This run uses the ASAP7 PDK with modified .lib files. The gates' delay, capacitance and power values were changed, so the results differ from those of the original ASAP7. The other PDK files (.lef, .gds, wire RC) are unchanged.

## src/rtl/arg_formatter.sv

```systemverilog
// Formats one labelled fixed-point argument as ASCII characters and hands them,
// one at a time, to a handshaked character writer.
module arg_formatter (
  input  logic        clk,
  input  logic        reset,
  input  logic        clk_en,
  input  logic        trigger,
  input  logic [7:0]  arg_title,
  input  logic [15:0] value,
  input  logic [2:0]  precision,
  input  logic        last,
  input  logic        wr_rdy,
  input  logic        wr_done,
  input  logic        is_full,
  output logic        wr_trigger,
  output logic [7:0]  wr_char,
  output logic        rdy,
  output logic        done,
  output logic        invalid
);

  typedef enum logic [2:0] {
    IDLE, CONVERT, SELECT, WR_WAIT_RDY, WR_TRIGGER, WR_WAIT_DONE, DONE
  } state_t;

  typedef enum logic [2:0] {
    P_TITLE, P_SIGN, P_DIGIT, P_DOT, P_TERM, P_END
  } phase_t;

  state_t      state, state_next;
  phase_t      phase_r, sel_phase;
  logic [7:0]  title_r, sel_char;
  logic [2:0]  prec_r, dig_r, sel_dig, first_int;
  logic        last_r, neg_r;
  logic [15:0] bin_r, abs_value;
  logic [19:0] bcd_r, bcd_adj;
  logic [3:0]  cnt_r, cur_digit;
  logic        accept, bad_prec;

  assign accept    = (state == IDLE) && trigger && clk_en;
  assign bad_prec  = (precision > 3'd4);
  assign abs_value = value[15] ? (~value + 16'd1) : value;
  assign cur_digit = bcd_r[int'(dig_r) * 4 +: 4];

  // Double-dabble correction, applied to every BCD digit before each shift.
  always_comb begin
    for (int i = 0; i < 5; i++) begin
      bcd_adj[i*4 +: 4] = (bcd_r[i*4 +: 4] >= 4'd5) ? bcd_r[i*4 +: 4] + 4'd3
                                                     : bcd_r[i*4 +: 4];
    end
  end

  // Most significant integer digit to print: highest non-zero integer position,
  // falling back to the units position so at least one integer digit appears.
  always_comb begin
    first_int = prec_r;
    for (int i = 0; i < 5; i++) begin
      if (i >= int'(prec_r) && bcd_r[i*4 +: 4] != 4'd0) first_int = 3'(i);
    end
  end

  // NOTE: every signal assigned in an always_comb gets a default first, so no
  // path through the case statement can leave it unassigned and infer a latch.
  always_comb begin
    sel_char  = 8'h00;
    sel_phase = phase_r;
    sel_dig   = dig_r;
    case (phase_r)
      P_TITLE: begin
        sel_char  = title_r;
        sel_phase = neg_r ? P_SIGN : P_DIGIT;
        sel_dig   = first_int;
      end
      P_SIGN: begin
        sel_char  = 8'h2D;
        sel_phase = P_DIGIT;
        sel_dig   = first_int;
      end
      P_DIGIT: begin
        sel_char = 8'h30 + {4'h0, cur_digit};
        if (dig_r == 3'd0) begin
          sel_phase = P_TERM;
        end else begin
          sel_dig = dig_r - 3'd1;
          if (dig_r == prec_r) sel_phase = P_DOT;
        end
      end
      P_DOT: begin
        sel_char  = 8'h2E;
        sel_phase = P_DIGIT;
      end
      P_TERM: begin
        sel_char  = last_r ? 8'h0A : 8'h20;
        sel_phase = P_END;
      end
      default: ;
    endcase
  end

  always_comb begin
    state_next = state;
    rdy        = 1'b0;
    done       = 1'b0;
    wr_trigger = 1'b0;
    case (state)
      IDLE: begin
        rdy  = 1'b1;
        done = !accept;
        if (trigger) state_next = bad_prec ? DONE : CONVERT;
      end
      CONVERT:      if (cnt_r == 4'd15) state_next = SELECT;
      SELECT:       state_next = (phase_r == P_END) ? DONE : WR_WAIT_RDY;
      WR_WAIT_RDY:  if (wr_rdy && !is_full) state_next = WR_TRIGGER;
      WR_TRIGGER: begin
        wr_trigger = 1'b1;
        if (!wr_rdy) state_next = WR_WAIT_DONE;
      end
      WR_WAIT_DONE: if (wr_done) state_next = (phase_r == P_END) ? DONE : SELECT;
      DONE: begin
        done       = 1'b1;
        state_next = IDLE;
      end
      default:      state_next = IDLE;
    endcase
  end

  // NOTE: sequential state uses non-blocking assignments so every register
  // samples pre-edge values regardless of statement order.
  always_ff @(posedge clk) begin
    if (reset)       state <= IDLE;
    else if (clk_en) state <= state_next;
  end

  always_ff @(posedge clk) begin
    if (reset) begin
      title_r <= 8'h00;
      prec_r  <= 3'd0;
      last_r  <= 1'b0;
      neg_r   <= 1'b0;
      bin_r   <= 16'h0000;
      bcd_r   <= 20'h00000;
      cnt_r   <= 4'd0;
      phase_r <= P_TITLE;
      dig_r   <= 3'd0;
      wr_char <= 8'h00;
      invalid <= 1'b0;
    end else if (clk_en) begin
      case (state)
        IDLE: if (trigger) begin
          invalid <= bad_prec;
          if (!bad_prec) begin
            title_r <= arg_title;
            prec_r  <= precision;
            last_r  <= last;
            neg_r   <= value[15];
            bin_r   <= abs_value;
            bcd_r   <= 20'h00000;
            cnt_r   <= 4'd0;
            phase_r <= P_TITLE;
          end
        end
        CONVERT: begin
          {bcd_r, bin_r} <= {bcd_adj[18:0], bin_r, 1'b0};
          cnt_r          <= cnt_r + 4'd1;
        end
        SELECT: begin
          wr_char <= sel_char;
          phase_r <= sel_phase;
          dig_r   <= sel_dig;
        end
        default: ;
      endcase
    end
  end

endmodule

```

## config.mk

```make
export PLATFORM = asap7
export DESIGN_NAME = arg_formatter
export DESIGN_NICKNAME = d
export VERILOG_FILES = /design/src/rtl/arg_formatter.sv
export SDC_FILE = /design/constraint.sdc
export NUM_CORES = 1
export LEC_CHECK = 0
export BUFFER_PORTS_ARGS = -buffer_cell BUFx2_ASAP7_75t_R
export CAP_MARGIN = 20
export CORE_ASPECT_RATIO = 0.6
export CORE_MARGIN = 1
export CORE_UTILIZATION = 40
export CORNER = WC
export CTS_BUF_LIST = BUFx8_ASAP7_75t_R
export DETAILED_ROUTE_END_ITERATION = 10
export GPL_TIMING_DRIVEN = 0
export PLACE_DENSITY_LB_ADDON = 0.1
export SLEW_MARGIN = 40
export SYNTH_ARGS = -nofsm -noshare
export SYNTH_HDL_FRONTEND = slang
export SYNTH_SLANG_ARGS = --single-unit
export WC_NLDM_LIB_FILES = /design/modified/asap7sc7p5t_AO_RVT_SS_nldm_211120.lib /design/modified/asap7sc7p5t_INVBUF_RVT_SS_nldm_220122.lib /design/modified/asap7sc7p5t_OA_RVT_SS_nldm_211120.lib /design/modified/asap7sc7p5t_SIMPLE_RVT_SS_nldm_211120.lib /design/modified/asap7sc7p5t_SEQ_RVT_SS_nldm_220123.lib
```

## constraint.sdc

```tcl
# times in ps, capacitances in fF
create_clock -name clk -period 1640 [get_ports clk]
set_input_delay 82 -clock clk [delete_from_list [all_inputs] [get_ports clk]]
set_output_delay 82 -clock clk [all_outputs]
set_load 2 [all_outputs]
```

## asap7_excerpts/config.mk

```make
# Excerpt of asap7/config.mk
# The design's config.mk overrides what is set with ?=.
export DONT_USE_CELLS          = *x1p*_ASAP7* *xp*_ASAP7*
export DONT_USE_CELLS          += SDF* ICG*
export IO_PLACER_H             ?= M4
export IO_PLACER_V             ?= M5
export MIN_ROUTING_LAYER       ?= M2
export MIN_CLK_ROUTING_LAYER   ?= M4
export MAX_ROUTING_LAYER       ?= M7
```

## asap7_excerpts/tech.lef

```lef
# Excerpt of asap7/lef/asap7_tech_1x_201209.lef
LAYER M1
  TYPE ROUTING ;
  DIRECTION VERTICAL ;
  PITCH 0.036 ;
  WIDTH 0.018 ;
END M1
LAYER M2
  TYPE ROUTING ;
  DIRECTION HORIZONTAL ;
  WIDTH 0.018 ;
  PITCH 0.045 0.036 ;
END M2
LAYER M3
  TYPE ROUTING ;
  DIRECTION VERTICAL ;
  PITCH 0.036 ;
  WIDTH 0.018 ;
END M3
LAYER M4
  TYPE ROUTING ;
  DIRECTION HORIZONTAL ;
  PITCH 0.048 ;
  WIDTH 0.024 ;
END M4
LAYER M5
  TYPE ROUTING ;
  DIRECTION VERTICAL ;
  PITCH 0.048 ;
  WIDTH 0.024 ;
END M5
LAYER M6
  TYPE ROUTING ;
  DIRECTION HORIZONTAL ;
  PITCH 0.064 ;
  WIDTH 0.032 ;
END M6
LAYER M7
  TYPE ROUTING ;
  DIRECTION VERTICAL ;
  PITCH 0.064 ;
  WIDTH 0.032 ;
  TYPE ROUTING ;
  DIRECTION VERTICAL ;
END M7
# Excerpt of asap7/lef/asap7sc7p5t_28_R_1x_220121a.lef
SITE asap7sc7p5t
  CLASS CORE ;
  SIZE 0.054 BY 0.270 ;
END asap7sc7p5t
```

## asap7_excerpts/setRC.tcl

```tcl
# Excerpt of asap7/setRC.tcl
# kohm/um and fF/um, for estimates until the routed wires are extracted.
set_layer_rc -layer M2 -resistance 4.62311E-02 -capacitance 1.84542E-01
set_layer_rc -layer M3 -resistance 3.63251E-02 -capacitance 1.53955E-01
set_layer_rc -layer M4 -resistance 2.03083E-02 -capacitance 1.89434E-01
set_layer_rc -layer M5 -resistance 1.93005E-02 -capacitance 1.71593E-01
set_layer_rc -layer M6 -resistance 1.18619E-02 -capacitance 1.76146E-01
set_layer_rc -layer M7 -resistance 1.25311E-02 -capacitance 1.47030E-01
set_wire_rc -signal -resistance 3.23151E-02 -capacitance 1.73323E-01
set_wire_rc -clock -resistance 5.13971E-02 -capacitance 1.44549E-01
```

## asap7_excerpts/modified/cells.lib

```liberty
/* modified .lib (not the original values) */
/* An excerpt, not the whole library; the values are the modified ones that the flow read. Cells:
   for some kinds of gate, the type with the most total area after synthesis of run 1. It also
   covers part of the worst setup path after synthesis of run 1. Some of that path's arcs have their
   delay table, with only the index points near the path's slews and loads. Of an arc's conditions,
   only those that set its delay on the path are kept. The other tables are samples, cut to their
   first index points. All files have the units and conditions of the first. Everything else is left
   out. */
/* /design/modified/asap7sc7p5t_AO_RVT_SS_nldm_211120.lib (modified) */
library (asap7sc7p5t_AO_RVT_SS_nldm_211120) {
  delay_model : table_lookup;
  capacitive_load_unit (1,ff);
  leakage_power_unit : "1pW";
  time_unit : "1ps";
  voltage_unit : "1V";
  input_threshold_pct_fall : 50;
  input_threshold_pct_rise : 50;
  nom_voltage : 0.63;
  output_threshold_pct_fall : 50;
  output_threshold_pct_rise : 50;
  slew_lower_threshold_pct_fall : 10;
  slew_lower_threshold_pct_rise : 10;
  slew_upper_threshold_pct_fall : 90;
  slew_upper_threshold_pct_rise : 90;
  lu_table_template (delay_template_7x7_x1) {
    variable_1 : input_net_transition;
    variable_2 : total_output_net_capacitance;
  }
  cell (AO21x1_ASAP7_75t_R) {
    area : 0.08748;
    leakage_power () {
      value : 3143.27;
    }
    pin (Y) {
      direction : output;
      function : "(A1 * A2) + (B)";
    }
    pin (A1) {
      direction : input;
      capacitance : 0.421895;
    }
    pin (A2) {
      direction : input;
      capacitance : 0.433167;
    }
    pin (B) {
      direction : input;
      capacitance : 0.433896;
    }
  }
  cell (AO32x1_ASAP7_75t_R) {
    area : 0.11664;
    pin (Y) {
      direction : output;
      function : "(A1 * A2 * A3) + (B1 * B2)";
      timing () {
        related_pin : "B2";
        timing_sense : positive_unate;
        timing_type : combinational;
        when : "(A1 * A2 * !A3 * B1)";
        cell_rise (delay_template_7x7_x1) {
          index_1 ("40, 80, 160");
          index_2 ("0.72, 1.44");
          values ( \
            "51.8757, 59.5348", \
            "61.9831, 69.8811", \
            "76.8176, 85.1839" \
          );
        }
      }
    }
    pin (A1) {
      direction : input;
      capacitance : 0.382922;
    }
    pin (A2) {
      direction : input;
      capacitance : 0.31394;
    }
    pin (A3) {
      direction : input;
      capacitance : 0.353546;
    }
    pin (B1) {
      direction : input;
      capacitance : 0.340621;
    }
    pin (B2) {
      direction : input;
      capacitance : 0.305937;
    }
  }
}
/* /design/modified/asap7sc7p5t_INVBUF_RVT_SS_nldm_220122.lib (modified) */
library (asap7sc7p5t_INVBUF_RVT_SS_nldm_211120) {
  lu_table_template (delay_template_7x7_x1) {
    variable_1 : input_net_transition;
    variable_2 : total_output_net_capacitance;
  }
  cell (BUFx2_ASAP7_75t_R) {
    area : 0.0729;
    leakage_power () {
      value : 2187.64;
    }
    pin (Y) {
      direction : output;
      function : "A";
      timing () {
        related_pin : "A";
        timing_sense : positive_unate;
        timing_type : combinational;
        cell_rise (delay_template_7x7_x1) {
          index_1 ("10, 20, 40, 80");
          index_2 ("2.88, 5.76, 11.52");
          values ( \
            "39.2157, 51.0716, 74.3386", \
            "43.6113, 55.6015, 78.7772", \
            "52.0749, 64.0763, 87.1479", \
            "64.8973, 77.0558, 100.29" \
          );
        }
      }
    }
    pin (A) {
      direction : input;
      capacitance : 0.41533;
    }
  }
  cell (BUFx3_ASAP7_75t_R) {
    area : 0.08748;
    pin (Y) {
      direction : output;
      function : "A";
      timing () {
        related_pin : "A";
        timing_sense : positive_unate;
        timing_type : combinational;
        cell_rise (delay_template_7x7_x1) {
          index_1 ("20, 40, 80, 160");
          index_2 ("2.88, 5.76");
          values ( \
            "38.2876, 46.5892", \
            "46.6557, 54.92", \
            "58.8792, 67.3618", \
            "76.0822, 84.8404" \
          );
        }
      }
    }
    pin (A) {
      direction : input;
      capacitance : 0.48192;
    }
  }
  cell (INVx1_ASAP7_75t_R) {
    area : 0.04374;
    leakage_power () {
      value : 1435.53;
    }
    pin (Y) {
      direction : output;
      function : "!A";
      timing () {
        related_pin : "A";
        timing_sense : negative_unate;
        timing_type : combinational;
        cell_rise (delay_template_7x7_x1) {
          index_1 ("5, 10");
          index_2 ("0.72, 1.44");
          values ( \
            "8.54499, 12.576", \
            "10.0667, 14.1256" \
          );
        }
      }
    }
    pin (A) {
      direction : input;
      capacitance : 0.503526;
    }
  }
}
/* /design/modified/asap7sc7p5t_OA_RVT_SS_nldm_211120.lib (modified) */
library (asap7sc7p5t_OA_RVT_SS_nldm_211120) {
  lu_table_template (delay_template_7x7_x1) {
    variable_1 : input_net_transition;
    variable_2 : total_output_net_capacitance;
  }
  power_lut_template (power_template_7x7_x1) {
    variable_1 : input_transition_time;
    variable_2 : total_output_net_capacitance;
  }
  cell (OA211x2_ASAP7_75t_R) {
    area : 0.11664;
    leakage_power () {
      value : 2558.98;
    }
    pin (Y) {
      direction : output;
      function : "(A1 * B * C) + (A2 * B * C)";
      internal_power () {
        related_pin : "C";
        when : "(!A1 * A2 * B)";
        rise_power (power_template_7x7_x1) {
          index_1 ("5, 10");
          index_2 ("1.44, 2.88, 5.76");
          values ( \
            "0.149972, 0.153902, 0.15949", \
            "0.149267, 0.153209, 0.158849" \
          );
        }
      }
    }
    pin (A1) {
      direction : input;
      capacitance : 0.470619;
    }
    pin (A2) {
      direction : input;
      capacitance : 0.500659;
    }
    pin (B) {
      direction : input;
      capacitance : 0.37954;
    }
    pin (C) {
      direction : input;
      capacitance : 0.390162;
    }
  }
  cell (OA21x2_ASAP7_75t_R) {
    area : 0.10206;
    pin (Y) {
      direction : output;
      function : "(A1 * B) + (A2 * B)";
      timing () {
        related_pin : "A2";
        timing_sense : positive_unate;
        timing_type : combinational;
        cell_rise (delay_template_7x7_x1) {
          index_1 ("20, 40");
          index_2 ("1.44, 2.88");
          values ( \
            "32.7032, 38.1617", \
            "38.7071, 44.142" \
          );
        }
      }
    }
    pin (A1) {
      direction : input;
      capacitance : 0.533525;
    }
    pin (A2) {
      direction : input;
      capacitance : 0.564641;
    }
    pin (B) {
      direction : input;
      capacitance : 0.552872;
    }
  }
}
/* /design/modified/asap7sc7p5t_SIMPLE_RVT_SS_nldm_211120.lib (modified) */
library (asap7sc7p5t_SIMPLE_RVT_SS_nldm_211120) {
  lu_table_template (delay_template_7x7_x1) {
    variable_1 : input_net_transition;
    variable_2 : total_output_net_capacitance;
  }
  power_lut_template (power_template_7x7_x1) {
    variable_1 : input_transition_time;
    variable_2 : total_output_net_capacitance;
  }
  cell (AND2x2_ASAP7_75t_R) {
    area : 0.08748;
    leakage_power () {
      value : 2393.97;
    }
    pin (Y) {
      direction : output;
      function : "(A * B)";
    }
    pin (A) {
      direction : input;
      capacitance : 0.402746;
    }
    pin (B) {
      direction : input;
      capacitance : 0.441349;
    }
  }
  cell (AND3x1_ASAP7_75t_R) {
    area : 0.08748;
    pin (Y) {
      direction : output;
      function : "(A * B * C)";
      timing () {
        related_pin : "C";
        timing_sense : positive_unate;
        timing_type : combinational;
        cell_rise (delay_template_7x7_x1) {
          index_1 ("20, 40, 80");
          index_2 ("0.72, 1.44");
          values ( \
            "47.9468, 55.4605", \
            "52.7793, 60.3222", \
            "60.5967, 68.351" \
          );
        }
      }
    }
    pin (A) {
      direction : input;
      capacitance : 0.493801;
    }
    pin (B) {
      direction : input;
      capacitance : 0.46002;
    }
    pin (C) {
      direction : input;
      capacitance : 0.459309;
    }
  }
  cell (AND5x1_ASAP7_75t_R) {
    area : 0.11664;
    pin (Y) {
      direction : output;
      function : "(A * B * C * D * E)";
      timing () {
        related_pin : "C";
        timing_sense : positive_unate;
        timing_type : combinational;
        cell_rise (delay_template_7x7_x1) {
          index_1 ("20, 40");
          index_2 ("5.76, 11.52, 23.04");
          values ( \
            "118.865, 167.213, 261.833", \
            "123.884, 172.225, 266.84" \
          );
        }
      }
    }
    pin (A) {
      direction : input;
      capacitance : 0.432922;
    }
    pin (B) {
      direction : input;
      capacitance : 0.389777;
    }
    pin (C) {
      direction : input;
      capacitance : 0.388586;
    }
    pin (D) {
      direction : input;
      capacitance : 0.388327;
    }
    pin (E) {
      direction : input;
      capacitance : 0.422545;
    }
  }
  cell (NAND2x1_ASAP7_75t_R) {
    area : 0.08748;
    leakage_power () {
      value : 1244.28;
    }
    pin (Y) {
      direction : output;
      function : "(!A) + (!B)";
      timing () {
        related_pin : "A";
        timing_sense : negative_unate;
        timing_type : combinational;
        cell_rise (delay_template_7x7_x1) {
          index_1 ("5, 10, 20");
          index_2 ("0.72, 1.44, 2.88");
          values ( \
            "15.2472, 20.0818, 29.5474", \
            "16.9219, 21.7981, 31.303", \
            "20.5254, 25.372, 34.8772" \
          );
        }
      }
      internal_power () {
        related_pin : "B";
        rise_power (power_template_7x7_x1) {
          index_1 ("5, 10");
          index_2 ("0.72, 1.44, 2.88");
          values ( \
            "0.159479, 0.164467, 0.168096", \
            "0.152929, 0.159175, 0.163501" \
          );
        }
      }
    }
    pin (A) {
      direction : input;
      capacitance : 0.878654;
    }
    pin (B) {
      direction : input;
      capacitance : 0.878222;
    }
  }
  cell (NOR2x1_ASAP7_75t_R) {
    area : 0.08748;
    leakage_power () {
      value : 2015.27;
    }
    pin (Y) {
      direction : output;
      function : "(!A * !B)";
      timing () {
        related_pin : "A";
        timing_sense : negative_unate;
        timing_type : combinational;
        cell_rise (delay_template_7x7_x1) {
          index_1 ("5, 10, 20");
          index_2 ("0.72, 1.44");
          values ( \
            "20.917, 27.8922", \
            "23.3652, 30.3921", \
            "27.6033, 34.6827" \
          );
        }
      }
    }
    pin (A) {
      direction : input;
      capacitance : 0.770968;
    }
    pin (B) {
      direction : input;
      capacitance : 0.783636;
    }
  }
  cell (OR3x1_ASAP7_75t_R) {
    area : 0.08748;
    leakage_power () {
      value : 2006.91;
    }
    pin (Y) {
      direction : output;
      function : "(A) + (B) + (C)";
      timing () {
        related_pin : "A";
        timing_sense : positive_unate;
        timing_type : combinational;
        cell_rise (delay_template_7x7_x1) {
          index_1 ("5, 10, 20");
          index_2 ("0.72, 1.44");
          values ( \
            "21.7534, 27.2643", \
            "23.7255, 29.2635", \
            "27.6583, 33.167" \
          );
        }
      }
    }
    pin (A) {
      direction : input;
      capacitance : 0.587622;
    }
    pin (B) {
      direction : input;
      capacitance : 0.546666;
    }
    pin (C) {
      direction : input;
      capacitance : 0.547224;
    }
  }
  cell (XNOR2x2_ASAP7_75t_R) {
    area : 0.16038;
    leakage_power () {
      value : 6297.52;
    }
    pin (Y) {
      direction : output;
      function : "(A * B) + (!A * !B)";
      timing () {
        related_pin : "A";
        timing_sense : positive_unate;
        timing_type : combinational;
        when : "B";
        cell_rise (delay_template_7x7_x1) {
          index_1 ("5, 10");
          index_2 ("1.44, 2.88");
          values ( \
            "29.6478, 35.1193", \
            "30.8782, 36.3517" \
          );
        }
      }
    }
    pin (A) {
      direction : input;
      capacitance : 0.929257;
    }
    pin (B) {
      direction : input;
      capacitance : 0.884555;
    }
  }
}
/* /design/modified/asap7sc7p5t_SEQ_RVT_SS_nldm_220123.lib (modified) */
library (asap7sc7p5t_SEQ_RVT_SS_nldm_220123) {
  lu_table_template (delay_template_7x7) {
    variable_1 : input_net_transition;
    variable_2 : total_output_net_capacitance;
  }
  power_lut_template (passive_power_template_7x1) {
    variable_1 : input_transition_time;
  }
  cell (DFFHQNx1_ASAP7_75t_R) {
    area : 0.2916;
    leakage_power () {
      value : 3022.31;
    }
    pin (QN) {
      direction : output;
      function : "IQN";
      timing () {
        related_pin : "CLK";
        timing_sense : non_unate;
        timing_type : rising_edge;
        cell_rise (delay_template_7x7) {
          index_1 ("5, 10, 20");
          index_2 ("0.72, 1.44");
          values ( \
            "98.5177, 109.445", \
            "101.102, 112.021", \
            "106.364, 117.277" \
          );
        }
      }
    }
    pin (CLK) {
      direction : input;
      capacitance : 0.500235;
      internal_power () {
        when : "(!D * !QN)";
        fall_power (passive_power_template_7x1) {
          index_1 ("5, 10");
          values ( \
            "0.365555, 0.363851" \
          );
        }
      }
    }
    pin (D) {
      direction : input;
      capacitance : 0.587693;
    }
    ff (IQN,IQNN) {
      clocked_on : "CLK";
      next_state : "!D";
    }
  }
}
```

Results with the modified .lib:
# Use of the excerpt's cells after synthesis of run 1
# synth_cell_usage
cell_type	count	area_um2
DFFHQNx1	71	20.704
OA211x2	52	6.065
OA21x2	48	4.899
NAND2x1	54	4.724
BUFx2	43	3.135
AO21x1	35	3.062
OR3x1	27	2.362
AND2x2	25	2.187
INVx1	50	2.187
XNOR2x2	13	2.085
NOR2x1	22	1.925
AO32x1	14	1.633
AND3x1	18	1.575
BUFx3	5	0.437
AND5x1	1	0.117
other types (18)	83	10.468
total	561	67.564

# Slew, load and delay along the worst setup path after synthesis of run 1
# No wires, ideal clock.
# synth_path_start
path_kind	reg-to-reg
launch_clock_arrival_ps	0.0
# synth_arcs
cell_type	arc	edge_in_out	input_transition_ps	load_fF	cell_delay_ps	out_arrival_ps
DFFHQNx1	CLK to QN	rise to rise	0.0	0.99	100.0	100.0
BUFx3	A to Y	rise to rise	45.9	5.21	55.2	155.1
AND5x1	C to Y	rise to rise	39.0	2.45	95.9	251.0
AO32x1	B2 to Y	rise to rise	63.3	0.42	54.5	305.4
BUFx2	A to Y	rise to rise	23.5	4.39	51.4	356.8
BUFx2	A to Y	rise to rise	45.8	4.49	60.7	417.5
AND3x1	C to Y	rise to rise	47.2	0.56	52.6	470.0
OA21x2	A2 to Y	rise to rise	23.8	0.59	30.6	500.7
# synth_path_end
arrival_time_ps	500.7
t_required_ps	1599.5
path_slack_ps	1098.8

Results with the modified .lib:
==> results of run 1 <==
==> flip-flops by register name, indices dropped and copies added (netlist names) <==
register / flops
bcd_r: 20
bin_r: 16
title_r: 8
wr_char: 8
cnt_r: 4
dig_r: 3
phase_r: 3
prec_r: 3
state: 3
invalid: 1
last_r: 1
neg_r: 1
==> final timing paths <==
kind,end,slack (ps),cells past startpoint
max,bin_r[13]$_SDFFE_PP0P_,1011,7
min,bin_r[11]$_SDFFE_PP0P_,29,3
max reg2reg,bin_r[13]$_SDFFE_PP0P_,1011,7
min reg2reg,wr_char[5]$_SDFFE_PP0P_,121,1
==> critical path: stages, from the launching register on <==
cell	delay, ps
DFFHQNx1	125
BUFx2	72
NAND2x1	37
OR3x1	93
AND2x2	86
BUFx2	79
AO221x1	74
AOI21x1	28
==> area by class of cell <==
class / count / share of cell area (%)
multi-input combinational: 388 / 54.1
sequential: 71 / 27.6
buffer: 52 / 5.44
timing repair buffer: 45 / 4.37
inverter: 50 / 2.91
tap: 72 / 2.80
clock buffer: 9 / 2.10
clock inverter: 7 / 0.757
==> cells by family (layout without fill, tap and decap cells) <==
| kind of cell | count (synthesis) | in the layout | share of synthesized area [%] |
|---|---|---|---|
| AO/OA/AOI/OAI | 198 | 198 | 32.9 |
| flip-flops | 71 | 71 | 30.6 |
| AND/OR/NAND/NOR | 172 | 172 | 22.9 |
| buffers and inverters | 102 | 163 | 9.28 |
| XOR/XNOR | 18 | 18 | 4.27 |
==> power by group through the flow <==
stage | sequential, mW | clock [mW] | combinational (mW)
finish | 0.0402 | 0.0308 | 0.0473
global route | 0.0404 | 0.0325 | 0.0495
CTS | 0.0402 | 0.0313 | 0.0471
detailed placement | 0.0414 | 0 | 0.0469
global placement | 0.0414 | 0 | 0.0467
floorplan | 0.0411 | 0 | 0.0381
==> through the flow <==
step                hold slack [ps]  cell area [um2]
finish                         28.6             75.1
global route                   24.6             75.1
CTS                            25.8             75.1
detailed placement              120             72.9
global placement                120             72.9
floorplan                       103             67.6
==> per-layer routing <==
layer	vias up	track usage (%)
M1	2088	-
M2	2978	26.1
M3	367	14.1
M4	45	3.34
M5	2	1.96
M6	0	0
M7	-	0
==> synth_stat cells (all sizes together) <==
library cell	count	share of area, %
AOI211	2	0.52
OAI22	4	0.86
BUF	52	6.0
AO221	4	0.86
NAND2	54	7.0
AOI22	1	0.22
DFFHQN	71	31
XOR2	5	1.2
OR3	27	3.5
OR4	8	1.2
OA31	2	0.65
XNOR2	13	3.1
OA21	48	7.3
AOI21	17	2.9
AND5	1	0.17
OR5	2	0.35
AOI221	2	0.60
INV	50	3.2
AND3	18	2.3
AO21	35	4.5
AND2	25	3.2
OA211	52	9.0
OA22	4	0.86
NOR2	22	2.8
AO32	14	2.4
NOR3	1	0.24
OR2	5	0.65
AND4	9	1.4
OAI21	13	2.2
==> placed cells by master (no fill, tap or decap), types with 13 or more instances in the layout <==
cell,instances
OAI21x1,13
AOI21x1,17
BUFx2,88
AND3x1,18
AO32x1,14
AND2x2,25
AO21x1,35
NOR2x1,22
NAND2x1,54
OR3x1,27
INVx1,50
OA211x2,52
DFFHQNx1,71
XNOR2x2,13
OA21x2,48
==> out/metrics.cfg, run 1 <==
[sta]
setup_tns_ps = 0
period_minus_slack_ps = 629
post-route-period-util_pct = 38.3
drv_slew = 0
clock_skew_ps = 5.28
setup_violations = 0
worst_slew_pin_slew_ps = 148
clock.fmax_mhz = 1590
rsz0062_at_grt = false
hold_viol = 0
fin_ws_ps = 1011
slew_headroom_pct = 53.8

[cts]
clk_latency_ps = 95
htree_num_levels = 3
cts_buffers = 9
path_clk_slew_ps = 32
hold_buffers = 0
cts_tree = done
ctsResizeCount = 0
cts_root_buffer = BUFx8
post-cts-setup-buffers = 0
cts.sinks = 71
clock_path_buffers = 2

[critical_path]
worst_ep_required_time_ps = 1705
crit_type = reg -> reg
start_kind = flip-flop
cp-end-kind = flip-flop
crit_fanout = 10
arrival_ps = 694
critical_path.reg2reg.startpoint = state[1]$_SDFFE_PP0P_
worstSetupStartpoint = state[1]$_SDFFE_PP0P_

[yosys]
ys_ff_latch = 71
syn-num-nets = 596
ys_types = 33
mappedNetlistArea_um2 = 67.6
synth_seq_area_share_pct = 30.6
ys_warn_count = 1
syn_avg_cell_area_um2 = 0.120
postSynthCellCount = 561

[detailed_routing]
wire_per_inst_um = 2.47
via_per_inst = 7.90
drc = 0
antenna_left = 0
drt_iter0_drc = 189
wl_m2_um = 812
wl_um = 1710
drt_first_pass_iters = 4
wl_m4_um = 184
wl_m3_um = 672
route.vias.total = 5480

[run]
cap_violations = 0

[finish]
fin_util_pct = 46.1
final_nets = 652
multi_input_area_um2 = 40.6
syn2layout_area_growth_pct = 11.1
drive_above_1_share_pct = 42.9
n_antenna_cell = 0
final_cells = 694
ff_latch_area_um2 = 20.7
fill_cells = 886

[floorplan]
rows = 36
boundaryPins = 47
dieArea_um2 = 227
dieHeight_um = 12.1
core_um2 = 163
start_util_pct = 41.5
chipWidth_um = 18.8

[place]
placed_cells = 678
dp_slack_ps = 1018
dp_hpwl_um = 1280
io_buffers = 45
place.gp.congestion = 0.602

[power_and_ir_drop]
p_total_uw = 118
p_int_uw = 74.1
p_leak_nw = 1380
switching_power_uw = 42.8
power.density_nw_per_um2 = 1580
switching_share_pct = 36.2
p_seq_share_pct = 34.0
ir_worst_vdd_v = 0.000563
clockPowerShare_pct = 26.0
combPwrFrac_pct = 40.0

[grt]
grt_pass1_wl_um = 2600
grt_overflow = 0
grt_usage_pct = 9.19
first_global_vias = 4931
grt_max_degree = 13

[run_status]
status = complete, no violations

[min_path]
hold_path_class = in -> reg
min_from = value[11]

Note: power is estimated with default switching activity, not from simulation.
==> run 2: changes to the inputs <==
==> constraint.sdc (replaced) <==
# times in ps, capacitances in fF
create_clock -name clk -period 530 [get_ports clk]
set_input_delay 26.5 -clock clk [delete_from_list [all_inputs] [get_ports clk]]
set_output_delay 26.5 -clock clk [all_outputs]
set_load 2 [all_outputs]
Results with the modified .lib:
==> run 2 against run 1 <==
Sequential power increased to 3.1 times the previous value. Hold slack worse by 26 ps. Critical endpoint is now state[2]$_SDFFE_PP0P_. First-iteration DRC count is 1.6% lower. Critical path depth is 1 higher. Total power rose to 3.1 times the previous value. Clock skew about the same.
==> out/metrics.cfg, run 2 (synthesis results as in run 1) <==
[critical_path]
arrival_ps = 612
crit_type = reg -> reg
regToRegSetupSlack_ps = 9
worstSetupStartpoint = state[0]$_SDFFE_PP0P_
start_kind = flip-flop
crit_fanout = 7
critical_path.reg2reg.startpoint = state[0]$_SDFFE_PP0P_
worst_ep_required_time_ps = 620
cp-end-kind = flip-flop

[finish]
layout_commonest_cell = BUFx2
final_cell_mix = BUFx2 (94), DFFHQNx1 (71), INVx1 (54), NAND2x1 (52), OA211x2 (52)
n_antenna_cell = 0
final_cell_area_um2 = 78.9
largest_reg_flops = 20
final_cells = 728
drive_above_1_share_pct = 46.3
fin_util_pct = 48.5
syn2layout_area_growth_pct = 16.7
final_nets = 687
largest-register = bcd_r
top_regs = bcd_r (20), bin_r (16)

[sta]
setup_violations = 0
clock.fmax_mhz = 1920
slew_headroom_pct = 55.8
worst_slew_pin_slew_ps = 142
period_minus_slack_ps = 521
post-route-period-util_pct = 98.4
clock_skew_ps = 5.32
rsz0062_at_grt = false
hold_slack_ps = 2.55
hold_viol = 0
drv_slew = 0

[cts]
cts.sinks = 71
clk_latency_ps = 95
path_clk_slew_ps = 29
clock_path_buffers = 2
htree_num_levels = 3
cts_root_buffer = BUFx8
cts_buffers = 9
cts_tree = done

[run_status]
status = complete, no violations

[power_and_ir_drop]
p_leak_nw = 1470
p_total_uw = 371
ir_worst_vdd_v = 0.00149
power.density_nw_per_um2 = 4700

[min_path]
hold_path_class = in -> reg
min_from = value[13]

[grt]
grt_pass1_wl_um = 2640
grt_overflow = 0
grt_usage_pct = 9.26
grt_max_degree = 11
first_global_vias = 4993

[place]
place.gp.congestion = 0.573
dp_hpwl_um = 1270
io_buffers = 45
placed_cells = 678
dpl-instance-area_um2 = 73.0

[detailed_routing]
drt_iter0_drc = 186
wire_per_inst_um = 2.40
via_per_inst = 7.79
drt_first_pass_iters = 4
antenna_left = 0
wl_um = 1750
route.vias.total = 5670
drc = 0

[floorplan]
dieArea_um2 = 227
chipWidth_um = 18.8
dieHeight_um = 12.1
rows = 36
boundaryPins = 47
start_util_pct = 41.5
core_um2 = 163

[run]
cap_violations = 0

==> run 2: path summary, 6_finish.rpt <==
kind                             endpoint  cells past startpoint
setup / recovery    state[2]$_SDFFE_PP0P_                      8
hold / removal     bin_r[13]$_SDFFE_PP0P_                      4
setup reg to reg    state[2]$_SDFFE_PP0P_                      8
hold reg to reg   wr_char[5]$_SDFFE_PP0P_                      1
==> run 2: where the power goes <==
part	internal [mW]	total, mW	leakage, nW	switching, mW
combinational	0.0794	0.159	1250	0.0783
sequential	0.117	0.124	175	0.00714
clock	0.0409	0.0876	40.9	0.0466
==> run 2: stage by stage <==
step | setup TNS, ps | setup slack, ps
2_1_floorplan | 0 | 1.90
3_3_place_gp | -2683 | -89.5
3_5_place_dp | -2563 | -81.7
4_1_cts | -2.31 | -2.31
5_1_grt | 0 | 1.06
6_report | 0 | 8.72
==> run 2: final cells by class <==
class / count / area, um2
Clock inverter: 6 / 0.306
Timing Repair Buffer: 82 / 6.33
Inverter: 50 / 2.19
Buffer: 50 / 4.56
Clock buffer: 9 / 1.57
Tap cell: 72 / 2.10
Sequential cell: 71 / 20.7
Multi-Input combinational cell: 388 / 41.1
Fill cell: 891 / 83.8
==> run 2: worst max-delay path, cell delays in order, from the launching register on <==
cell and delay, ps:
DFFHQNx1 126, BUFx6f 50, BUFx6f 33, BUFx3 43, OR2x2 44, AO32x1 55
AO32x1 61, OR3x1 52, OA211x2 53
==> run 2: repair_timing <==
item	CTS	global route
setup buffers	4	16
gates resized for setup	21	8
pin swaps	1	5
hold endpoints to repair	15	0
setup endpoints to repair	56	38
cloned	0	0
hold buffers	17	0
==> run 2: routing by layer <==
metal,share of wire (%),up-vias,wire [um],track usage (%)
M7,0,-,0,0
M6,0,0,0,0
M5,2.4,0,42,2.00
M4,11,42,197,3.30
M3,39,370,673,14.1
M2,48,3101,835,26.5
M1,-,2157,-,-
==> run 3: changes to the inputs <==
--- a/config.mk
+++ b/config.mk
@@ -5,6 +5,7 @@
 export SDC_FILE = /design/constraint.sdc
 export NUM_CORES = 1
 export LEC_CHECK = 0
+export ABC_AREA = 1
 export BUFFER_PORTS_ARGS = -buffer_cell BUFx2_ASAP7_75t_R
 export CAP_MARGIN = 20
 export CORE_ASPECT_RATIO = 0.6
Results with the modified .lib:
==> run 3 against run 2 <==
Sequential cell count unchanged. Count of clock-buffer cells in the layout stayed put. Die area grew 6.3%. Core utilization down 2.1 points. Critical endpoint is now dig_r[0]$_SDFFE_PP0P_. Register-to-register slack better by 6 ps. First-iteration DRC count decreased by 59%. Sequential power barely moved. Via count down 2.1%. Routed wire length decreased by 8.4%. Design area grew 4.5%. Hold slack improved by 2.8 ps. Total power down 1.7%.
==> out/metrics.cfg, run 3 <==
[yosys]
ys_warn_count = 1
ys_top_cells_by_count = NAND2x1 (123), INVx1 (113), DFFHQNx1 (71)
yosys_most_used_dff = DFFHQNx1
synthDominantCellAreaShare_pct = 28.6
ys_ff_latch = 71
syn_avg_cell_area_um2 = 0.112
mappedNetlistArea_um2 = 72.5
synthTopCellsByArea = DFFHQNx1 (29%), NAND2x1 (15%), AO21x1 (8.0%), INVx1 (6.8%), AOI21x1 (6.6%)
ys_types = 33
synthArstFlopShare_pct = 0
yosysMostFrequentCell = NAND2x1
synth_top_area_cell = DFFHQNx1
postSynthCellCount = 649
synth_seq_area_share_pct = 28.6
syn-num-nets = 684

[detailed_routing]
drt_first_pass_iters = 3
wire_per_inst_um = 1.98
via_per_inst = 6.86
wl_um = 1600
wl_m3_um = 640
top_layer = M5
route.vias.total = 5550
drt_iter0_drc = 76
drc = 0
antenna_left = 0
wl_m2_um = 790
wl_m4_um = 130

[grt]
grt_overflow = 0
grt_max_degree = 13
grt_pass1_wl_um = 2500
first_global_vias = 5098
grt_usage_pct = 8.36

[finish]
layout_commonest_cell = NAND2x1
multi_input_area_um2 = 42.8
n_antenna_cell = 0
largest_reg_flops = 20
syn2layout_area_growth_pct = 13.8
fill_cells = 962
final_nets = 763
ff_latch_area_um2 = 20.7
final_cell_mix = NAND2x1 (122), INVx1 (112), BUFx2 (87), DFFHQNx1 (71), AO21x1 (65)
top_regs = bcd_r (20), bin_r (16)
largest-register = bcd_r
drive_above_1_share_pct = 28.1

[critical_path]
cp_slowest_cell = DFFHQNx1
crit_fanout = 10
critPathMaxStageDelay_ps = 116
path_cells = BUFx6f > BUFx6f > OR3x1 > INVx2 > NAND2x2 > AO21x2 > AOI21x1 > OAI21x1 > INVx1
start_kind = flip-flop
worst_ep_required_time_ps = 600
arrival_ps = 585
crit_type = reg -> reg
cp-end-kind = flip-flop
critPathMostFrequentCell = BUFx6f

[run]
cap_violations = 0

[floorplan]
boundaryPins = 47
rows = 38
start_util_pct = 40.7
core_um2 = 178
dieArea_um2 = 241
chipWidth_um = 19.4
dieHeight_um = 12.4

[cts]
htree_num_levels = 3
cts_buffers = 9
clk_latency_ps = 96
cts.sinks = 71
clock_path_buffers = 2
cts_tree = done
path_clk_slew_ps = 32
cts_root_buffer = BUFx8

[sta]
clock.fmax_mhz = 1940
period_minus_slack_ps = 515
hold_slack_ps = 5.32
post-route-period-util_pct = 97.2
setup_violations = 0
slew_headroom_pct = 57.6
clock_skew_ps = 5.76
hold_viol = 0
drv_slew = 0
rsz0062_at_grt = false
worst_slew_pin_slew_ps = 136

[power_and_ir_drop]
ir_worst_vdd_v = 0.00125
p_total_uw = 365
p_leak_nw = 1450
power.density_nw_per_um2 = 4420

[place]
place.gp.congestion = 0.567
io_buffers = 43
dp_hpwl_um = 1260

[min_path]
hold_path_class = in -> reg

[run_status]
status = complete, no violations

## run 3: critical path, delay by kind of cell, from the launching register on
kind,cells,cell delay (ps)
buffers and inverters,4,133
AO/OA/AOI/OAI,3,129
flip-flops,1,116
AND/OR/NAND/NOR,2,105
## run 3: final timing paths
check | endpoint | start | cells past startpoint | slack (ps)
setup reg to reg | dig_r[0]$_SDFFE_PP0P_ | state[1]$_SDFFE_PP0P_ | 9 | 15
setup / recovery | dig_r[0]$_SDFFE_PP0P_ | state[1]$_SDFFE_PP0P_ | 9 | 15
hold / removal | bin_r[9]$_SDFFE_PP0P_ | value[9] | 4 | 5
hold reg to reg | invalid$_SDFFE_PP0P_ | invalid$_SDFFE_PP0P_ | 2 | 120
## run 3: layer usage
metal | vias up | track usage [%]
M1 | 2241 | -
M2 | 3005 | 23.0
M3 | 258 | 13.8
M4 | 46 | 2.51
M5 | 0 | 1.85
M6 | 0 | 0
M7 | - | 0
## run 3: what timing repair did
action / 4_1_cts / 5_1_grt
pin swaps: 0 / 1
endpoints found under the setup margin: 13 / 18
hold buffers: 18 / 0
resized for setup: 2 / 5
endpoints found under the hold margin: 20 / 0
setup buffers: 3 / 4
## run 3: kinds of logic (layout without fill, tap and decap cells)
group | Yosys count | in the layout | share of synthesized area [%]
AOI/OAI and AO/OA | 207 | 207 | 30.7
DFF | 71 | 71 | 28.6
and+or+nand+nor | 199 | 199 | 25.4
buffers and inverters | 159 | 243 | 12.4
xor gates and xnor gates | 13 | 13 | 2.88
## run 3: stage by stage
stage / std cells / utilization [%] / cell area [um2] / TNS [ps] / setup slack, ps
2_1_floorplan: 649 / - / 72.5 / 0 / 45.3
3_3_place_gp: 768 / 43.8 / 77.8 / -87.4 / -21.7
3_5_place_dp: 768 / 43.8 / 77.8 / -73.4 / -23.9
4_1_cts: 805 / 46.0 / 81.8 / 0 / 0.0697
5_1_grt: 809 / 46.4 / 82.4 / 0 / 0.510
6_report: 809 / 46.4 / 82.4 / 0 / 15.0
## run 3: area by class of cell
| type | count | area share (%) |
|---|---|---|
| multi-input combinational | 419 | 52.0 |
| sequential | 71 | 25.1 |
| inverter | 122 | 6.77 |
| timing repair buffer | 68 | 6.28 |
| buffer | 37 | 4.35 |
| tap | 76 | 2.69 |
| clock buffer | 9 | 1.91 |
| clock inverter | 7 | 0.937 |
## run 3: power breakdown
group,switching (mW),total [mW],internal (mW),leakage (nW)
combinational,0.0772,0.145,0.0669,1220
clock,0.0506,0.0952,0.0445,51.9
sequential,0.00726,0.124,0.117,177
